[src/rtl/multi_dev_bridge.sv]
// CPU-to-device bridge: decodes a 16-byte window per device, runs one access at a time
// through IDLE/ACCESS/RESP with a bounded ack wait, and registers the device interrupt lines.
module multi_dev_bridge #(
  parameter int unsigned NDEV    = 4,
  parameter logic [27:0] BASE_HI = 28'h00007F0,
  parameter int unsigned TIMEOUT = 8
) (
  input  logic                 clk,
  input  logic                 reset_n,
  input  logic                 PrReq,
  input  logic [31:0]          PrAddr,
  input  logic [31:0]          PrWD,
  input  logic                 WeCPU,
  output logic [31:0]          PrRD,
  output logic                 PrReady,
  output logic                 PrErr,
  output logic [31:0]          DEV_Addr,
  output logic [31:0]          DEV_WD,
  output logic                 DEV_We,
  output logic [NDEV-1:0]      DEV_Sel,
  input  logic [32*NDEV-1:0]   DEV_RD,
  input  logic [NDEV-1:0]      DEV_Ack,
  input  logic [NDEV-1:0]      DEV_Irq,
  output logic [NDEV-1:0]      IrqOut
);

  localparam int unsigned CW = $clog2(TIMEOUT + 1);

  typedef enum logic [1:0] {IDLE, ACCESS, RESP} state_t;

  state_t            state_q, state_d;
  logic [CW-1:0]     cnt_q, cnt_d;
  logic [31:0]       rd_q, rd_d;
  logic              rdy_q, rdy_d;
  logic              err_q, err_d;
  logic [31:0]       addr_q, addr_d;
  logic [31:0]       wd_q, wd_d;
  logic              we_q, we_d;
  logic [NDEV-1:0]   sel_q, sel_d;
  logic [NDEV-1:0]   irq_q;

  logic [NDEV-1:0]   hit_sel;
  logic              ack_sel;
  logic [31:0]       rd_sel;

  always_comb begin
    hit_sel = '0;
    for (int unsigned i = 0; i < NDEV; i++) begin
      if (PrAddr[31:4] == BASE_HI + 28'(i)) hit_sel[i] = 1'b1;
    end
  end

  // Only the selected device's ack and data matter; others are masked by sel_q.
  always_comb begin
    ack_sel = |(DEV_Ack & sel_q);
    rd_sel  = '0;
    for (int unsigned i = 0; i < NDEV; i++) begin
      if (sel_q[i]) rd_sel = DEV_RD[32*i +: 32];
    end
  end

  always_comb begin
    state_d = state_q;
    cnt_d   = cnt_q;
    rd_d    = rd_q;
    rdy_d   = 1'b0;
    err_d   = 1'b0;
    addr_d  = addr_q;
    wd_d    = wd_q;
    we_d    = we_q;
    sel_d   = sel_q;
    case (state_q)
      IDLE: begin
        sel_d = '0;
        if (PrReq) begin
          addr_d = PrAddr;
          wd_d   = PrWD;
          we_d   = WeCPU;
          if (|hit_sel) begin
            sel_d   = hit_sel;
            cnt_d   = '0;
            state_d = ACCESS;
          end else begin
            rdy_d   = 1'b1;
            err_d   = 1'b1;
            rd_d    = '0;
            state_d = RESP;
          end
        end
      end
      ACCESS: begin
        if (ack_sel) begin
          rdy_d   = 1'b1;
          rd_d    = we_q ? 32'h0 : rd_sel;
          sel_d   = '0;
          state_d = RESP;
        end else if (cnt_q == CW'(TIMEOUT - 1)) begin
          rdy_d   = 1'b1;
          err_d   = 1'b1;
          rd_d    = '0;
          sel_d   = '0;
          state_d = RESP;
        end else begin
          cnt_d = cnt_q + CW'(1);
        end
      end
      RESP: begin
        sel_d   = '0;
        state_d = IDLE;
      end
      default: begin
        sel_d   = '0;
        state_d = IDLE;
      end
    endcase
  end

  always_ff @(posedge clk or negedge reset_n) begin
    if (!reset_n) begin
      state_q <= IDLE;
      cnt_q   <= '0;
      rd_q    <= '0;
      rdy_q   <= 1'b0;
      err_q   <= 1'b0;
      addr_q  <= '0;
      wd_q    <= '0;
      we_q    <= 1'b0;
      sel_q   <= '0;
      irq_q   <= '0;
    end else begin
      state_q <= state_d;
      cnt_q   <= cnt_d;
      rd_q    <= rd_d;
      rdy_q   <= rdy_d;
      err_q   <= err_d;
      addr_q  <= addr_d;
      wd_q    <= wd_d;
      we_q    <= we_d;
      sel_q   <= sel_d;
      irq_q   <= DEV_Irq;
    end
  end

  assign PrRD     = rd_q;
  assign PrReady  = rdy_q;
  assign PrErr    = err_q;
  assign DEV_Addr = addr_q;
  assign DEV_WD   = wd_q;
  assign DEV_We   = we_q;
  assign DEV_Sel  = sel_q;
  assign IrqOut   = irq_q;

endmodule

[config.mk]
export PLATFORM = ihp-sg13g2
export DESIGN_NAME = multi_dev_bridge
export DESIGN_NICKNAME = d
export VERILOG_FILES = /design/src/rtl/multi_dev_bridge.sv
export SDC_FILE = /design/constraint.sdc
export NUM_CORES = 1
export LEC_CHECK = 0
export BUFFER_PORTS_ARGS = -buffer_cell sg13g2_buf_2
export CAP_MARGIN = 20
export CORE_AREA = 18 18 160 163
export CTS_BUF_LIST = sg13g2_buf_2 sg13g2_buf_4 sg13g2_buf_8
export DETAILED_ROUTE_END_ITERATION = 8
export DIE_AREA = 0 0 178 181
export HOLD_SLACK_MARGIN = 0.05
export PLACE_DENSITY = 0.86
export SETUP_SLACK_MARGIN = 0.02
export SYNTH_ARGS = -nofsm -noshare
export SYNTH_HDL_FRONTEND = slang
export SYNTH_SLANG_ARGS = --single-unit
[constraint.sdc]
create_clock -name clk -period 3.85 [get_ports clk]
set_clock_uncertainty 0.15 [all_clocks]
set_input_delay 0.77 -clock clk [delete_from_list [all_inputs] [get_ports clk]]
set_output_delay 0.77 -clock clk [all_outputs]
set_load 0.1 [all_outputs]
==> results of run 1 <==
-- registers in the layout, summed over array words and instances, names as in the netlist --
signal / cells
DEV_Addr: 32
DEV_Sel: 4
DEV_WD: 32
DEV_We: 1
IrqOut: 4
PrErr: 1
PrRD: 32
PrReady: 1
cnt_q: 4
state_q: 2
-- per-layer routing --
layer	wire length (um)	vias up	global-route usage, %	part of all wire (%)
Metal1	-	2810	-	-
Metal4	584	0	0	2.0
Metal2	14800	2627	28.0	51
Metal5	0	-	0	0
Metal3	13600	111	19.3	47
-- cells by family (layout without fill, tap and decap cells) --
kind of cell    count (synthesis)  in the layout
compound gates                149            149
xor+xnor                        1              1
buf+inv                        93            493
flops                         113            113
mux                            63             63
simple gates                  105            105
-- worst max-delay path by stage --
stage / start / to / slack, ns / cells after the start
floorplan: PrAddr[23] / PrRD[23]$_DFFE_PN0P_ / 2.00 / 7
global placement: PrAddr[17] / PrRD[14]$_DFFE_PN0P_ / 1.38 / 8
detailed placement: PrAddr[17] / PrRD[25]$_DFFE_PN0P_ / 1.25 / 8
CTS: PrAddr[17] / PrRD[25]$_DFFE_PN0P_ / 1.56 / 8
global route: PrAddr[17] / PrRD[13]$_DFFE_PN0P_ / 1.47 / 8
finish: PrAddr[23] / PrRD[13]$_DFFE_PN0P_ / 1.55 / 8
-- metrics by stage --
stage / area (um2) / setup WS (ns) / hold WS (ns) / power, uW / util [%]
finish: 14500 / 1.55 / 0.136 / 3720 / 71.1
global route: 14500 / 1.47 / 0.162 / 3820 / 71.1
CTS: 14500 / 1.56 / 0.139 / 3730 / 71.1
detailed placement: 13200 / 1.25 / 0.130 / 2360 / 65.0
global placement: 13200 / 1.38 / 0.118 / 2350 / 65.0
floorplan: 10300 / 2.00 / 0.0992 / 2170 / -
-- synth_stat cells (6+ instances only) --
| cell | number | area [um2] |
|---|---|---|
| buf_1 | 30 | 218 |
| nor2b_1 | 35 | 318 |
| a221oi_1 | 62 | 900 |
| dfrbpq_1 | 113 | 5540 |
| a22oi_1 | 6 | 65.1 |
| mux2_1 | 63 | 1140 |
| inv_1 | 42 | 229 |
| nand2_1 | 8 | 58.1 |
| a21o_1 | 67 | 851 |
| nor3_1 | 34 | 308 |
| o21ai_1 | 7 | 63.5 |
| a21oi_1 | 7 | 63.5 |
| buf_2 | 15 | 136 |
-- final cells by class --
cell class | count | share of cell area, %
flip-flops and latches | 113 | 38.3
multi-input cells | 318 | 28.3
repair buffers | 387 | 23.3
clock buffers | 49 | 7.99
inverters | 42 | 1.58
clock inverters | 15 | 0.565
-- critical path, stage by stage --
cell	delay, ns
buf_2	0.07
or4_1	0.22
nor4_2	0.11
nand4_1	0.43
buf_1	0.23
buf_1	0.18
a221oi_1	0.21
a21o_1	0.11
-- power by group through the flow --
stage	Combinational (uW)	Clock, uW	Sequential (uW)
floorplan	82.2	0	2080
global route	648	1440	1740
global placement	620	0	1730
detailed placement	625	0	1740
finish	627	1360	1730
CTS	630	1370	1730
==> flow_summary.toml, run 1 <==
[run_status]
outcome = "finished, violations left"
violations = "fanout limit"

[job]
cap_violations = 0

[synth]
synthCells = 524
synth-compound-area-share_pct = 18.9
syn_area_um2 = 10300
synth-main-ff-cell = "dfrbpq_1"
synthMuxAreaShare_pct = 11.1
ys_ff_latch = 113
syn_avg_cell_area_um2 = 19.7
synth_comb_area_leader = "compound AO/OA/AOI/OAI gates"
synth_xor_xnor_area_share_pct = 0.141
synth.net_count = 728
yosys_warnings = 1
synth.distinct_cells = 27
yosysSeqAreaShare_pct = 53.8
yosys.area_share.simple_pct = 9.55

[pwr]
leakage_uw = 0.486
clkPwrFrac_pct = 36.6
ir_worst_vdd_mv = 3.08
p_int_uw = 2800
seqPwrFrac_pct = 46.5
sw_frac_of_total_pct = 24.6
p_comb_share_pct = 16.9
power_density_nw_per_um2 = 257
netSwitchingPower_uw = 916

[min_path]
min_from = "DEV_Addr[4]$_DFFE_PN0P_"
hold_path.class = "reg2reg"
hold_depth = 2
hold_end = "DEV_Addr[4]$_DFFE_PN0P_"

[floorplan]
start_util_pct = 50.6
n_tap_cell = 0
core_um2 = 20300
rows = 38
fp.dieH_um = 181
die_area_um2 = 32200
fp.dieW_um = 178
ios = 311

[critical_path]
arrival_ns = 2.32
reg2reg_setup_slack_ns = 1.93
critPathMaxFanout = 8
critPathLaunchType = "input pin"
worstPathRequired_ns = 3.88
r2r_cells = 7
reg2reg_to = "PrRD[8]$_DFFE_PN0P_"
r2r-start = "DEV_Sel[3]$_DFFE_PN0P_"
cp-end-kind = "register"
crit_type = "in2reg"

[finish]
instances_no_fill = 924
final_cell_mix = "310 x buf_2, 113 x dfrbpq_1, 77 x buf_1, 67 x a21o_1, 63 x mux2_1"
final_common_cell = "buf_2"
n_antenna_cell = 0
drive_gt1_share_pct = 39.3
multi_input_area_um2 = 4080
area_growth_pct = 40.4
fillers = 905
nNetsFinal = 1115
regArea_um2 = 5540

[sta]
worst_pin_slew_ns = 0.468
setup_viol = 0
drv_fanout = 1
max_freq_mhz = 436
period_share_pct = 59.6
max_slew_margin_pct = 81.3
drv_slew = 0
period_needed_ns = 2.30
final_hold_viol_count = 0
tns_ns = 0
rsz0062_at_grt = "false"

[global_route]
grtUsageTotal_pct = 11.6
grt-ovfl-total = 0
grt_first_pass_wirelength_um = 42700
grt_pass1_vias = 5917
grt_max_degree = 17
antenna_found_initial = 0

[placement]
hpwl_um = 23300
gp_congestion = 0.657
portBuffers = 310
dp.cells = 860

[clock_tree]
clock_latency_ns = 0.29
cts_resized = 0
clock_path_buffers = 3
cts_buffers = 49
ctsHoldBuffers = 0
root_buffer = "buf_8"
h-tree-depth = 5
postCtsSetupBuffers = 0
cts_tree = "built"
clkTransAtPathRegs_ns = 0.02
cts_sinks = 113

[detailed_routing]
drc = 0
final_antenna_net_count = 0
drtIter0Drc = 322
avgRoutedWirePerCell_um = 31.3
first_pass_iters = 5
vias = 5548
drt_wl_total_um = 29000
viasPerCell = 6.00
No activity file was read; power rests on OpenSTA's default activity.
==> inputs of run 2 (changes only) <==
--- a/config.mk
+++ b/config.mk
@@ -7,12 +7,12 @@
 export LEC_CHECK = 0
 export BUFFER_PORTS_ARGS = -buffer_cell sg13g2_buf_2
 export CAP_MARGIN = 20
-export CORE_AREA = 18 18 160 163
+export CORE_AREA = 18 18 164 167
 export CTS_BUF_LIST = sg13g2_buf_2 sg13g2_buf_4 sg13g2_buf_8
 export DETAILED_ROUTE_END_ITERATION = 8
-export DIE_AREA = 0 0 178 181
+export DIE_AREA = 0 0 182 185
 export HOLD_SLACK_MARGIN = 0.05
-export PLACE_DENSITY = 0.86
+export PLACE_DENSITY = 0.82
 export SETUP_SLACK_MARGIN = 0.02
 export SYNTH_ARGS = -nofsm -noshare
 export SYNTH_HDL_FRONTEND = slang
==> constraint.sdc (replaced) <==
create_clock -name clk -period 2.4 [get_ports clk]
set_clock_uncertainty 0.15 [all_clocks]
set_input_delay 0.48 -clock clk [delete_from_list [all_inputs] [get_ports clk]]
set_output_delay 0.48 -clock clk [all_outputs]
set_load 0.1 [all_outputs]
==> run 2 against run 1 <==
- the flow still finishes with violations (fanout limit)
- critical path depth rose by 1
- non-clock buffer count rose by 9
- total power rose by 61%
- sequential share of layout area fell by 0.25 points
- final cell count rose by 0.97%
- combinational power rose by 59%
- highest routed layer is now Metal5
- critical path type is now reg2reg
- register-to-register slack got worse by 1.3 ns
- global-route usage fell by 0.38 points
- sequential cell count did not move
==> flow_summary.toml, run 2 (synthesis gave the netlist of run 1 again) <==
[pwr]
ir_worst_vdd_mv = 3.26
power_density_nw_per_um2 = 411
leakage_uw = 0.554
p_total_uw = 5970

[finish]
fin_util_pct = 67.9
area_growth_pct = 41.3
fillers = 981
nNetsFinal = 1124
n_antenna_cell = 0
final_cell_mix = "314 x buf_2, 113 x dfrbpq_1, 79 x buf_1, 67 x a21o_1, 63 x mux2_1"
final_cell_area_um2 = 14600
drive_gt1_share_pct = 39.7
final_common_cell = "buf_2"

[detailed_routing]
drc = 0
viasPerCell = 6.01
first_pass_iters = 5
drtIter0Drc = 378
vias = 5604
avgRoutedWirePerCell_um = 31.0
final_antenna_net_count = 0
drt_wl_total_um = 28900

[critical_path]
critPathLaunchType = "register"
crit_path_end = "PrRD[7]$_DFFE_PN0P_"
reg2reg_setup_slack_ns = 0.61
path_delay_family = "buffers and inverters"
slowest_stage = "dfrbpq_1"
cp_slowest_stage_delay_ns = 0.27
r2r-start = "DEV_Sel[2]$_DFFE_PN0P_"
cp-startpoint = "DEV_Sel[2]$_DFFE_PN0P_"
critPathMaxFanout = 8
critPathMostFrequentCell = "buf_1"
path_cells = "buf_1 -> buf_1 -> buf_1 -> buf_1 -> buf_1 -> nor2b_1 -> nor3_1 -> a21o_1 -> a21o_1"
critPathBufInv = 5
reg2reg_to = "PrRD[7]$_DFFE_PN0P_"
crit_type = "reg2reg"
cp-end-kind = "register"
crit_cells = 9
r2r_cells = 9
worstPathRequired_ns = 2.42
arrival_ns = 1.82

[sta]
max_slew_margin_pct = 86.3
tns_ns = 0
worst_pin_slew_ns = 0.343
period_share_pct = 74.7
drv_fanout = 1
setup_viol = 0
period_needed_ns = 1.79
rsz0062_at_grt = "false"
max_freq_mhz = 558
final_hold_viol_count = 0
drv_slew = 0
whs_ns = 0.127

[global_route]
grt_first_pass_wirelength_um = 42700
grtUsageTotal_pct = 11.2
grt_pass1_vias = 5881
grt_max_degree = 17
grt-ovfl-total = 0
antenna_found_initial = 0

[clock_tree]
cts_sinks = 113
ctsHoldBuffers = 0
clock_path_buffers = 3
cts_resized = 0
root_buffer = "buf_8"
clock_latency_ns = 0.29
clkTransAtPathRegs_ns = 0.03
cts_buffers = 49
h-tree-depth = 5
postCtsSetupBuffers = 0
cts_tree = "built"

[floorplan]
n_tap_cell = 0
die_area_um2 = 33700
rows = 39
fp.dieH_um = 185
start_util_pct = 48.0
ios = 311
fp.dieW_um = 182
core_um2 = 21400

[run_status]
outcome = "finished, violations left"
violations = "fanout limit"

[placement]
gp_congestion = 0.646
portBuffers = 310
hpwl_um = 23400
place_area_um2 = 13300

[job]
cap_violations = 0

[min_path]
hold_path.class = "in2reg"
-- run 2: stage by stage --
step | std cells | setup WS (ns)
6_report | 933 | 0.607
5_1_grt | 933 | 0.490
4_1_cts | 933 | 0.636
3_5_place_dp | 869 | 0.327
3_3_place_gp | 869 | 0.397
2_1_floorplan | 524 | 0.825
-- run 2: final cells by class --
class                      instances  area (um2)  share of cell area, %
inverter                          42         229                   1.57
clock buffer                      49        1160                   7.94
timing repair buffer             396        3470                   23.8
multi-input combinational        318        4080                   28.1
clock inverter                    15        81.6                  0.561
sequential                       113        5540                   38.0
-- run 2: report_power, final --
part           internal, uW  total, uW  switching (uW)
combinational           273       1000             729
sequential             2720       2770            53.7
clock                  1510       2200             694
-- run 2: routing by layer --
metal / wire length (um) / GRT usage [%] / up-vias
Metal1: - / - / 2817
Metal2: 14700 / 27.9 / 2624
Metal3: 13400 / 18.3 / 161
Metal4: 720 / 0.0821 / 2
Metal5: 7 / 0 / -
-- run 2: worst min-delay path by stage --
stage / to / cells after the start / slack [ns] / startpoint
6_report: IrqOut[0]$_DFF_PN0_ / 1 / 0.13 / DEV_Irq[0]
5_1_grt: IrqOut[0]$_DFF_PN0_ / 1 / 0.1 / DEV_Irq[0]
4_1_cts: IrqOut[0]$_DFF_PN0_ / 1 / 0.11 / DEV_Irq[0]
3_5_place_dp: cnt_q[3]$_DFFE_PN0P_ / 2 / 0.12 / cnt_q[3]$_DFFE_PN0P_
3_3_place_gp: cnt_q[3]$_DFFE_PN0P_ / 2 / 0.11 / cnt_q[3]$_DFFE_PN0P_
2_1_floorplan: cnt_q[3]$_DFFE_PN0P_ / 2 / 0.1 / cnt_q[3]$_DFFE_PN0P_
